[src/rtl/station_dest_pkg.sv]
// Shared types and constants for the station destination controller.
package station_dest_pkg;

  typedef enum logic {
    IDLE = 1'b0,
    MOVE = 1'b1
  } state_t;

  localparam logic [1:0] OP_STOP = 2'b00;
  localparam logic [1:0] OP_GO   = 2'b01;
  localparam int         DEST_W  = 6;

endpackage

[src/rtl/station_dest_ctrl_piezo_drv.sv]
// Piezo buzzer driver: square wave with BUZZ_HALF-cycle half period while enabled,
// both outputs held low when disabled.
module piezo_drv #(
  parameter int BUZZ_HALF = 12500
) (
  input  logic clk,
  input  logic rst,
  input  logic en,
  output logic buzz,
  output logic buzz_n
);

  localparam int CNT_W = (BUZZ_HALF > 1) ? $clog2(BUZZ_HALF) : 1;
  localparam logic [CNT_W-1:0] CNT_LAST = CNT_W'(BUZZ_HALF - 1);

  logic [CNT_W-1:0] cnt_q;
  logic             buzz_q;
  logic             en_q;

  // en_q delays the enable so that losing it clears both outputs on the next edge
  always_ff @(posedge clk) begin
    if (rst || !en) begin
      cnt_q  <= '0;
      buzz_q <= 1'b0;
      en_q   <= 1'b0;
    end else begin
      en_q <= 1'b1;
      if (cnt_q == CNT_LAST) begin
        cnt_q  <= '0;
        buzz_q <= ~buzz_q;
      end else begin
        cnt_q <= cnt_q + 1'b1;
      end
    end
  end

  assign buzz   = buzz_q;
  assign buzz_n = en_q & ~buzz_q;

endmodule

[src/rtl/station_dest_ctrl.sv]
// Destination controller: latches a GO destination, counts passed stations and
// stops the robot when the destination barcode is read.
module station_dest_ctrl
  import station_dest_pkg::*;
#(
  parameter int BUZZ_HALF = 12500
) (
  input  logic        clk,
  input  logic        rst,
  input  logic [15:0] cmd,
  input  logic        cmd_rdy,
  output logic        clr_cmd_rdy,
  input  logic [7:0]  ID,
  input  logic        ID_vld,
  output logic        clr_ID_vld,
  input  logic        OK2Move,
  output logic        go,
  output logic        in_transit,
  output logic        dest_reached,
  output logic        buzz,
  output logic        buzz_n,
  output logic [3:0]  stn_cnt
);

  state_t            state_q, state_d;
  logic [DEST_W-1:0] dest_id_q, dest_id_d;
  logic [3:0]        stn_cnt_q, stn_cnt_d;
  logic              dest_reached_q, dest_reached_d;

  // Reader only validates IDs with 00 in the top bits; opcode payload above 5:0 is unused
  logic unused_bits;
  assign unused_bits = ^{ID[7:6], cmd[13:6]};

  always_comb begin
    state_d        = state_q;
    dest_id_d      = dest_id_q;
    stn_cnt_d      = stn_cnt_q;
    dest_reached_d = 1'b0;
    if (cmd_rdy) begin
      // A pending command wins; any simultaneous ID is dropped unexamined
      case (cmd[15:14])
        OP_GO: begin
          dest_id_d = cmd[DEST_W-1:0];
          stn_cnt_d = 4'd0;
          state_d   = MOVE;
        end
        OP_STOP: state_d = IDLE;
        default: ;
      endcase
    end else if (ID_vld && (state_q == MOVE)) begin
      if (ID[DEST_W-1:0] == dest_id_q) begin
        state_d        = IDLE;
        dest_reached_d = 1'b1;
      end else if (stn_cnt_q != 4'hF) begin
        stn_cnt_d = stn_cnt_q + 4'd1;
      end
    end
  end

  always_ff @(posedge clk) begin
    if (rst) begin
      state_q        <= IDLE;
      dest_id_q      <= '0;
      stn_cnt_q      <= 4'd0;
      dest_reached_q <= 1'b0;
    end else begin
      state_q        <= state_d;
      dest_id_q      <= dest_id_d;
      stn_cnt_q      <= stn_cnt_d;
      dest_reached_q <= dest_reached_d;
    end
  end

  // Requests seen during reset are left pending and handled from IDLE afterwards
  assign clr_cmd_rdy  = cmd_rdy & ~rst;
  assign clr_ID_vld   = ID_vld & ~rst;
  assign in_transit   = (state_q == MOVE);
  assign go           = in_transit & OK2Move;
  assign dest_reached = dest_reached_q;
  assign stn_cnt      = stn_cnt_q;

  piezo_drv #(
    .BUZZ_HALF(BUZZ_HALF)
  ) u_piezo (
    .clk    (clk),
    .rst    (rst),
    .en     (in_transit & ~OK2Move),
    .buzz   (buzz),
    .buzz_n (buzz_n)
  );

endmodule

[config.mk]
export PLATFORM = asap7
export DESIGN_NAME = station_dest_ctrl
export DESIGN_NICKNAME = d
export VERILOG_FILES = /design/src/rtl/station_dest_pkg.sv /design/src/rtl/station_dest_ctrl_piezo_drv.sv /design/src/rtl/station_dest_ctrl.sv
export SDC_FILE = /design/constraint.sdc
export NUM_CORES = 1
export LEC_CHECK = 0
export BUFFER_PORTS_ARGS = -buffer_cell BUFx2_ASAP7_75t_R
export CORE_MARGIN = 1.2
export CORE_UTILIZATION = 30
export CORNER = BC
export CTS_BUF_LIST = BUFx8_ASAP7_75t_R
export DETAILED_ROUTE_END_ITERATION = 6
export MAX_ROUTING_LAYER = M5
export SYNTH_ARGS = -nofsm -noshare
export SYNTH_HDL_FRONTEND = slang
export SYNTH_SLANG_ARGS = --single-unit
[constraint.sdc]
# times in ps, capacitances in fF
create_clock -name clk -period 360 [get_ports clk]
set_clock_uncertainty 10 [all_clocks]
set_input_delay 54 -clock clk [delete_from_list [all_inputs] [get_ports clk]]
set_output_delay 54 -clock clk [all_outputs]
set_load 3 [all_outputs]
==> results of run 1 <==
## power groups by stage
stage | Combinational, mW | Sequential (mW) | Clock [mW]
global route | 0.0247 | 0.122 | 0.0815
CTS | 0.0235 | 0.122 | 0.0785
detailed placement | 0.0234 | 0.126 | 0
finish | 0.0233 | 0.122 | 0.0770
floorplan | 0.0165 | 0.126 | 0
global placement | 0.0234 | 0.126 | 0
## cell usage after synthesis
cell and instances:
BUFx2 5, OAI22x1 2, OAI21x1 2, OR4x1 1, OR4x2 1, XNOR2x1 1, AND4x1 3, NOR2x1 8
OR2x2 4, XNOR2x2 2, OA211x2 9, OR3x1 3, AOI22x1 1, OR5x1 4, XOR2x2 6, AND2x2 6
OR2x4 2, NAND2x1 17, INVx1 14, AND3x1 14, AOI211x1 1, OR3x4 2, AO21x1 3, DFFHQNx1 28
AND5x1 3
## logic make-up (layout without fill, tap and decap cells)
logic type / after synthesis / in the layout / share of synthesized area (%)
xor gates and xnor gates: 9 / 9 / 7.62
buffers and inverters: 19 / 47 / 5.10
AOI/OAI and AO/OA: 18 / 18 / 11.3
DFF: 28 / 28 / 42.7
and+or+nand+nor: 68 / 68 / 33.4
## stage by stage
step	cells	cell area, sq um	setup WS, ps	hold slack, ps	power [mW]
3_3_place_gp	224	22.6	115	36.5	0.149
6_report	228	23.2	124	23.3	0.222
5_1_grt	228	23.2	119	23.9	0.228
4_1_cts	228	23.2	124	23.1	0.224
2_1_floorplan	142	19.1	130	35.1	0.142
3_5_place_dp	224	22.6	115	37.0	0.149
## worst max-delay path, cell delays in order (launching register included)
cell,delay [ps]
DFFHQNx1,52
OR5x1,48
OR5x1,49
OR5x1,42
XNOR2x1,18
AND2x2,14
## registers in the layout (all words and copies together) (netlist names)
name / count
in_transit: 1
dest_id_q: 6
u_piezo.buzz: 1
stn_cnt: 4
dest_reached: 1
u_piezo.cnt_q: 14
u_piezo.en_q: 1
## cell type report
cell class	instances	area, sq um	share of cell area [%]
Inverter	14	0.612	2.64
Clock buffer	3	0.525	2.26
Timing Repair Buffer	29	2.11	9.12
Sequential cell	28	8.16	35.2
Clock inverter	1	0.0729	0.314
Tap cell	58	1.69	7.30
Multi-Input combinational cell	95	10.0	43.1
## worst max-delay path by stage
stage	start	endpoint	slack [ps]	depth (start not counted)
2_1_floorplan	u_piezo.cnt_q[0]$_SDFF_PP0_	u_piezo.cnt_q[13]$_SDFF_PP0_	130	5
3_3_place_gp	cmd_rdy	stn_cnt[0]$_SDFFE_PP0P_	115	6
3_5_place_dp	cmd_rdy	stn_cnt[0]$_SDFFE_PP0P_	115	6
4_1_cts	u_piezo.cnt_q[0]$_SDFF_PP0_	u_piezo.cnt_q[13]$_SDFF_PP0_	124	5
5_1_grt	u_piezo.cnt_q[0]$_SDFF_PP0_	u_piezo.cnt_q[13]$_SDFF_PP0_	119	5
6_report	u_piezo.cnt_q[0]$_SDFF_PP0_	u_piezo.cnt_q[13]$_SDFF_PP0_	124	5
## per-layer routing
layer | global-route usage (%) | vias to the layer above
M3 | 7.15 | 53
M1 | - | 542
M7 | - | -
M5 | 0.921 | 0
M4 | 1.41 | 17
M2 | 7.70 | 634
M6 | - | 0
==> flow_summary_export.csv, run 1 <==
group,metric,value,unit
detailed_routing,top_layer,"M5",
die,io_pins,40,
hold_path,min_to,"in_transit$_SDFFE_PP0P_",
timing,rsz0062_at_grt,"false",
worst_setup_path,r2r_slack,124,ps
clock_tree,clockBufferDepth,2,
detailed_routing,wl_m4,21,um
worst_setup_path,cp.arrival,259,ps
worst_setup_path,r2r-end,"u_piezo.cnt_q[13]$_SDFF_PP0_",
detailed_routing,via_per_inst,5.46,
die,die_area,108,sq um
clock_tree,cts_buffers,3,
clock_tree,postCtsHoldBufs,0,
worst_setup_path,path_max_fanout,6,
synthesis,synth_area_leaders,"DFFHQNx1, NAND2x1, AND3x1",
timing,drv_slew,0,
detailed_routing,vias,1246,
timing,max_freq,4250,MHz
die,coreArea,62.2,sq um
clock_tree,cts-resized-gates,0,
timing,finalSetupTns,0,ps
hold_path,hold_path_class,"input pin to flip-flop",
worst_setup_path,rr_startpoint,"u_piezo.cnt_q[0]$_SDFF_PP0_",
clock_tree,cts_tree,"built",
timing,min_period_over_period,65.4,%
clock_tree,cts_root_buffer,"BUFx8",
die,die_h,10.4,um
job,max_cap_viol_count,0,
clock_tree,clk_latency,36,ps
detailed_routing,wl_m2,132,um
cells_and_area,layout_common_cells,"BUFx2, DFFHQNx1, NAND2x1",
cells_and_area,diodes,0,
synthesis,ys_seq_area_share,42.7,%
die,num_rows,29,
cells_and_area,layout.nets,200,
timing,setup_viol,0,
cells_and_area,fillers,320,
grt,grt_pass1_vias,1296,
clock_tree,postCtsSetupBuffers,0,
synthesis,yosysUniqueCellTypes,25,
hold_path,min_from,"rst",
cells_and_area,final_common_cell,"BUFx2",
cells_and_area,fin_util,37.3,%
worst_setup_path,reg2reg_depth,5,
grt,grt_start_max_net_pins,17,
timing,hold_violations,0,
synthesis,avgSynthCellArea,0.135,sq um
timing,max_slew.worst_pin.slew,89.5,ps
worst_setup_path,path_class,"flip-flop to flip-flop",
cells_and_area,syn2layout_area_growth,21.1,%
place,port_buffers,29,
place,place_congestion,0.513,
pwr,p_int,0.172,mW
detailed_routing,routedWlPerCell,1.34,um
detailed_routing,wl_m3,145,um
detailed_routing,ant_nets,0,
clock_tree,path_clk_slew,14,ps
pwr,combPwrFrac,10.5,%
synthesis,syn-num-nets,171,
pwr,switching_share,22.5,%
outcome,outcome,"complete, no violations",
synthesis,yosys_warnings,1,
hold_path,min_path_cells,2,
clock_tree,cts.sinks,28,
synthesis,syn_inst,142,
grt,grtUsageTotal,4.62,%
worst_setup_path,cp.required,384,ps
worst_setup_path,critPathLaunchType,"flip-flop",
die,die_x,10.4,um
pwr,vdd_drop_max,0.00224,V
detailed_routing,drtIter0Drc,18,
detailed_routing,wirelength,306,um
synthesis,ys_ff_latch,28,
detailed_routing,firstDrtPassIters,2,
synthesis,netlist_area,19.1,sq um
pwr,seq_power_share,54.8,%
die,start_util,30.8,%
synthesis,synth_area_leader_cell,"DFFHQNx1",
place,place.detailed.hpwl,242,um
grt,grt_overflow_total,0,
pwr,p_per_area,9580,mW/mm^2
pwr,cellLeakagePower,13.8,nW
worst_setup_path,crit_path_end_kind,"flip-flop",
grt,grt_pass1_wl,523,um
clock_tree,htreeDepth,1,
timing,period_minus_slack,236,ps
pwr,netSwitchingPower,0.0499,mW
detailed_routing,drc,0,
synthesis,synth_top_area_share,42.7,%
cells_and_area,drive_above_1_share,38.2,%
pwr,p_clk_share,34.7,%
timing,max_slew_margin,72.0,%
Power figures use the tool's default switching activity.
==> run 2: changes to the inputs <==
- clock period: 360 -> 210 ps (I/O delays scaled with it)
==> flow_summary_export.csv, run 2 (same netlist as run 1, synthesis figures left out) <==
group,metric,value,unit
worst_setup_path,cp.required,232,ps
place,place.detailed.hpwl,252,um
die,die_area,108,sq um
pwr,p_per_area,16400,mW/mm^2
clock_tree,clockBufferDepth,2,
detailed_routing,wl_m2,144,um
timing,period_minus_slack,198,ps
cells_and_area,largest_reg_flops,14,
timing,setup_viol,0,
clock_tree,clk_latency,35,ps
place,port_buffers,29,
timing,drv_slew,0,
worst_setup_path,rr_startpoint,"u_piezo.cnt_q[0]$_SDFF_PP0_",
detailed_routing,ant_nets,0,
pwr,power,0.399,mW
cells_and_area,fillers,303,
worst_setup_path,timing.critical_path.mode_cell,"OR5x1",
cells_and_area,diodes,0,
worst_setup_path,crit_path_end_kind,"flip-flop",
worst_setup_path,cp.arrival,220,ps
worst_setup_path,r2r-end,"u_piezo.cnt_q[13]$_SDFF_PP0_",
outcome,outcome,"complete, no violations",
detailed_routing,wl_m3,151,um
timing,max_slew_margin,84.6,%
worst_setup_path,r2r_slack,12,ps
clock_tree,postCtsSetupBuffers,0,
detailed_routing,wl_m4,14,um
worst_setup_path,critPathLaunchType,"flip-flop",
detailed_routing,firstDrtPassIters,2,
grt,grt_pass1_vias,1300,
clock_tree,cts_root_buffer,"BUFx8",
detailed_routing,via_per_inst,5.45,
timing,min_period_over_period,94.3,%
grt,grt_overflow_total,0,
grt,grt_pass1_wl,529,um
worst_setup_path,path_max_fanout,5,
detailed_routing,wirelength,318,um
timing,rsz0062_at_grt,"false",
die,num_rows,29,
place,place_congestion,0.527,
pwr,cellLeakagePower,15.6,nW
worst_setup_path,max_stage_delay,45,ps
detailed_routing,drc,0,
clock_tree,cts.sinks,28,
clock_tree,cts_buffers,3,
clock_tree,cts-resized-gates,0,
cells_and_area,drive_above_1_share,42.9,%
worst_setup_path,crit_start,"u_piezo.cnt_q[0]$_SDFF_PP0_",
clock_tree,path_clk_slew,14,ps
cells_and_area,regMostFlops,"u_piezo.cnt_q",
cells_and_area,layout.nets,212,
cells_and_area,syn2layout_area_growth,27.1,%
clock_tree,htreeDepth,1,
place,dpl_cell_area,23.6,sq um
hold_path,hold_path_class,"input pin to flip-flop",
worst_setup_path,crit_end,"u_piezo.cnt_q[13]$_SDFF_PP0_",
timing,max_slew.worst_pin.slew,49.2,ps
worst_setup_path,cp_cell_sequence,"OR5x1 > OR5x1 > OR5x1 > XNOR2x1 > AND2x2",
cells_and_area,layout_common_cells,"BUFx2, DFFHQNx1, NAND2x1",
timing,max_freq,5050,MHz
die,coreArea,62.2,sq um
timing,hold_violations,0,
detailed_routing,vias,1308,
die,die_h,10.4,um
grt,grt_start_max_net_pins,16,
job,max_cap_viol_count,0,
clock_tree,cts_tree,"built",
pwr,vdd_drop_max,0.00437,V
cells_and_area,final_common_cell,"BUFx2",
grt,grtUsageTotal,4.72,%
worst_setup_path,reg2reg_depth,5,
clock_tree,postCtsHoldBufs,1,
worst_setup_path,path_class,"flip-flop to flip-flop",
worst_setup_path,critPathSlowestCell,"DFFHQNx2",
cells_and_area,stdcell_area,24.3,sq um
die,die_x,10.4,um
detailed_routing,drtIter0Drc,14,
timing,finalSetupTns,0,ps
die,io_pins,40,
detailed_routing,routedWlPerCell,1.33,um
die,start_util,30.8,%
[run 2: cell count changes in the layout (fill, tap and decap cells not counted), sizes merged]
cell	before	now
INV	15	14
BUF	32	45
[run 2: critical path: cells and delay by family (launching register included)]
kind                      cells  cell delay, ps
DFF                           1              45
and+or+nand+nor               4             121
xor gates and xnor gates      1              18
[run 2: per-layer routing]
| metal | track usage, % | part of all wire (%) | vias up |
|---|---|---|---|
| M5 | 0.921 | 1.9 | 0 |
| M4 | 1.15 | 4.4 | 14 |
| M6 | - | 0 | 0 |
| M2 | 8.25 | 45 | 672 |
| M3 | 7.23 | 47 | 56 |
| M7 | - | 0 | - |
| M1 | - | - | 566 |
[run 2: worst min path at each step]
stage | slack (ps) | to | cells after the start | startpoint
floorplan | 29 | stn_cnt[1]$_SDFFE_PP0P_ | 2 | cmd_rdy
global placement | 36 | u_piezo.cnt_q[12]$_SDFF_PP0_ | 2 | u_piezo.cnt_q[12]$_SDFF_PP0_
detailed placement | 37 | u_piezo.cnt_q[12]$_SDFF_PP0_ | 2 | u_piezo.cnt_q[12]$_SDFF_PP0_
CTS | 5 | dest_id_q[5]$_SDFFE_PP0P_ | 2 | cmd[5]
global route | 4 | dest_id_q[3]$_SDFFE_PP0P_ | 2 | cmd[3]
finish | 5 | dest_id_q[3]$_SDFFE_PP0P_ | 2 | cmd[3]
[run 2: cell type report]
class	count	area [sq um]	share of cell area (%)
tap	58	1.69	6.95
inverter	14	0.612	2.52
sequential	28	8.18	33.6
multi-input combinational	95	10.0	41.1
clock buffer	4	0.700	2.88
timing repair buffer	41	3.15	12.9
[run 2: through the flow]
stage	instances	utilization (%)	setup WS (ps)	hold slack, ps
floorplan	142	-	-9.30	29.3
global placement	235	37.9	9.46	36.5
detailed placement	235	37.9	10.3	36.7
CTS	240	39.2	11.5	5.19
global route	240	39.2	7.23	4.11
finish	240	39.2	11.9	5.18
[run 2: power by group]
part	leakage [nW]	internal [mW]	switching, mW	total [mW]
Clock	0.609	0.0865	0.0623	0.149
Combinational	10.3	0.0230	0.0185	0.0416
Sequential	4.65	0.206	0.00316	0.209
Total	15.6	0.315	0.0840	0.399
==> run 3: changes to the inputs <==
- GPL_ROUTABILITY_DRIVEN: unset -> 0
- SKIP_CTS_REPAIR_TIMING: unset -> 1
- SYNTH_HIERARCHICAL: unset -> 1
- SYNTH_MINIMUM_KEEP_SIZE: unset -> 0
==> flow_summary_export.csv, run 3 <==
group,metric,value,unit
synthesis,yosysUniqueCellTypes,28,
synthesis,synth_area_leader_cell,"DFFHQNx1",
synthesis,netlist_area,19.7,sq um
grt,grt_start_max_net_pins,16,
cells_and_area,diodes,0,
detailed_routing,via_per_inst,5.70,
timing,max_slew_margin,81.0,%
timing,max_freq,5430,MHz
detailed_routing,routedWlPerCell,1.45,um
pwr,vdd_drop_max,0.00453,V
synthesis,async_reset_ff_share,0,%
detailed_routing,drc,0,
clock_tree,path_clk_slew,15,ps
hold_path,hold_path_class,"input pin to flip-flop",
die,die_h,10.5,um
worst_setup_path,crit_end,"u_piezo/cnt_q[8]$_SDFF_PP0_",
detailed_routing,vias,1352,
synthesis,syn-num-nets,175,
worst_setup_path,crit_start,"u_piezo/cnt_q[3]$_SDFF_PP0_",
pwr,p_per_area,15900,mW/mm^2
grt,grt_pass1_vias,1296,
pwr,switching_share,22.5,%
worst_setup_path,cp.required,229,ps
cells_and_area,final_common_cell,"BUFx2",
clock_tree,clk_latency,36,ps
worst_setup_path,cp.depth,5,
die,die_x,10.5,um
worst_setup_path,reg2reg_depth,5,
detailed_routing,wl_m4,29,um
timing,worst_slack,25.7,ps
synthesis,yosys_warnings,33,
timing,max_slew.worst_pin.slew,60.8,ps
timing,period_minus_slack,184,ps
worst_setup_path,cp.buffers_inverters,1,
worst_setup_path,max_stage_delay,47,ps
outcome,outcome,"complete, no violations",
synthesis,ys_seq_area_share,41.5,%
detailed_routing,drtIter0Drc,45,
pwr,netSwitchingPower,0.0859,mW
synthesis,avgSynthCellArea,0.135,sq um
worst_setup_path,critPathSlowestCell,"DFFHQNx1",
place,place.detailed.hpwl,258,um
pwr,combPwrFrac,11.7,%
cells_and_area,regMostFlops,"u_piezo/cnt_q",
detailed_routing,firstDrtPassIters,3,
detailed_routing,wirelength,343,um
worst_setup_path,cp.arrival,204,ps
die,die_area,110,sq um
grt,grt_use_m2,8.70,%
clock_tree,cts_buffers,3,
synthesis,synth_top_area_share,41.5,%
clock_tree,htreeDepth,1,
detailed_routing,ant_nets,0,
grt,grt_pass1_wl,561,um
place,post-place-ws,22.1,ps
synthesis,ys_ff_latch,28,
synthesis,yosysMostFrequentCell,"DFFHQNx1",
worst_setup_path,r2r-end,"u_piezo/cnt_q[8]$_SDFF_PP0_",
detailed_routing,wl_m3,151,um
clock_tree,cts_root_buffer,"BUFx8",
clock_tree,clockBufferDepth,2,
cells_and_area,layout.nets,210,
timing,drv_slew,0,
timing,rsz0062_at_grt,"false",
pwr,power,0.381,mW
worst_setup_path,cp_cell_sequence,"OR5x1 > BUFx3 > OR4x1 > NAND2x1 > AND3x1",
synthesis,ys_top_cells_by_count,"DFFHQNx1, NAND2x1, INVx1, AND3x1, XOR2x2",
grt,grt_overflow_total,0,
timing,hold_violations,0,
cells_and_area,layout_common_cells,"BUFx2, DFFHQNx1, NAND2x1",
cells_and_area,stdcell_count,237,
die,io_pins,40,
pwr,p_clk_share,33.5,%
timing,hold_slack,4.04,ps
pwr,seq_power_share,54.8,%
job,max_cap_viol_count,0,
cells_and_area,stdcell_area,24.0,sq um
synthesis,syn_inst,146,
timing,finalSetupTns,0,ps
detailed_routing,wl_m2,155,um
grt,use_m3,7.08,%
worst_setup_path,r2r_slack,26,ps
pwr,p_int,0.295,mW
worst_setup_path,path_max_fanout,7,
cells_and_area,largest_reg_flops,14,
cells_and_area,fin_util,38.2,%
cells_and_area,drive_above_1_share,41.3,%
clock_tree,cts.sinks,28,
synthesis,synth_area_leaders,"DFFHQNx1, NAND2x1, XOR2x2",
worst_setup_path,path_delay_family,"simple AND/OR/NAND/NOR gates",
worst_setup_path,critPathLaunchType,"flip-flop",
synthesis,synth_ff_type,"DFFHQNx1",
cells_and_area,syn2layout_area_growth,22.2,%
worst_setup_path,path_class,"flip-flop to flip-flop",
timing,setup_viol,0,
grt,busiest_layer,"M2",
worst_setup_path,rr_startpoint,"u_piezo/cnt_q[3]$_SDFF_PP0_",
pwr,cellLeakagePower,14.7,nW
timing,min_period_over_period,87.8,%
die,start_util,31.2,%
die,coreArea,63.0,sq um
grt,m4_usage,2.52,%
place,port_buffers,29,
grt,grtUsageTotal,5.06,%
die,num_rows,29,
place,numPlacedInstances,233,
place,dpl_cell_area,23.4,sq um
clock_tree,cts_tree,"built",
worst_setup_path,crit_path_end_kind,"flip-flop",
==> run 3: per-layer routing <==
metal  part of all wire [%]  vias up
M2                       45      714
M1                        -      571
M6                        0        0
M5                      1.7        0
M3                       44       54
M4                      8.5       13
M7                        0        -
==> run 3: logic make-up (layout without fill, tap and decap cells) <==
group	Yosys count	count (layout)	synth area share, %
AOI/OAI and AO/OA	21	21	12.8
DFF	28	28	41.5
buffers and inverters	19	52	5.71
and+or+nand+nor	68	68	31.9
xor gates and xnor gates	10	10	8.15
==> run 3: cell type report <==
cell class / count / area, sq um
fill: 315 / 39.0
inverter: 14 / 0.656
tap: 58 / 1.69
timing repair buffer: 35 / 2.62
clock buffer: 3 / 0.525
sequential: 28 / 8.16
multi-input combinational: 99 / 10.4
==> run 3: how the worst min path moves through the flow <==
stage,from,to,slack [ps],cells past startpoint
after floorplan,rst,in_transit$_SDFFE_PP0P_,18,1
after global placement,rst,in_transit$_SDFFE_PP0P_,37,2
after detailed placement,rst,in_transit$_SDFFE_PP0P_,37,2
after CTS,rst,in_transit$_SDFFE_PP0P_,-2,2
after global routing,cmd[0],dest_id_q[0]$_SDFFE_PP0P_,4,2
final,cmd[5],dest_id_q[5]$_SDFFE_PP0P_,4,2
==> run 3: power by group through the flow <==
| stage | Combinational [mW] | Sequential (mW) | Clock (mW) |
|---|---|---|---|
| after global routing | 0.0468 | 0.209 | 0.134 |
| final | 0.0447 | 0.209 | 0.128 |
| after detailed placement | 0.0444 | 0.216 | 0 |
| after floorplan | 0.0311 | 0.215 | 0 |
| after CTS | 0.0446 | 0.209 | 0.129 |
| after global placement | 0.0444 | 0.216 | 0 |
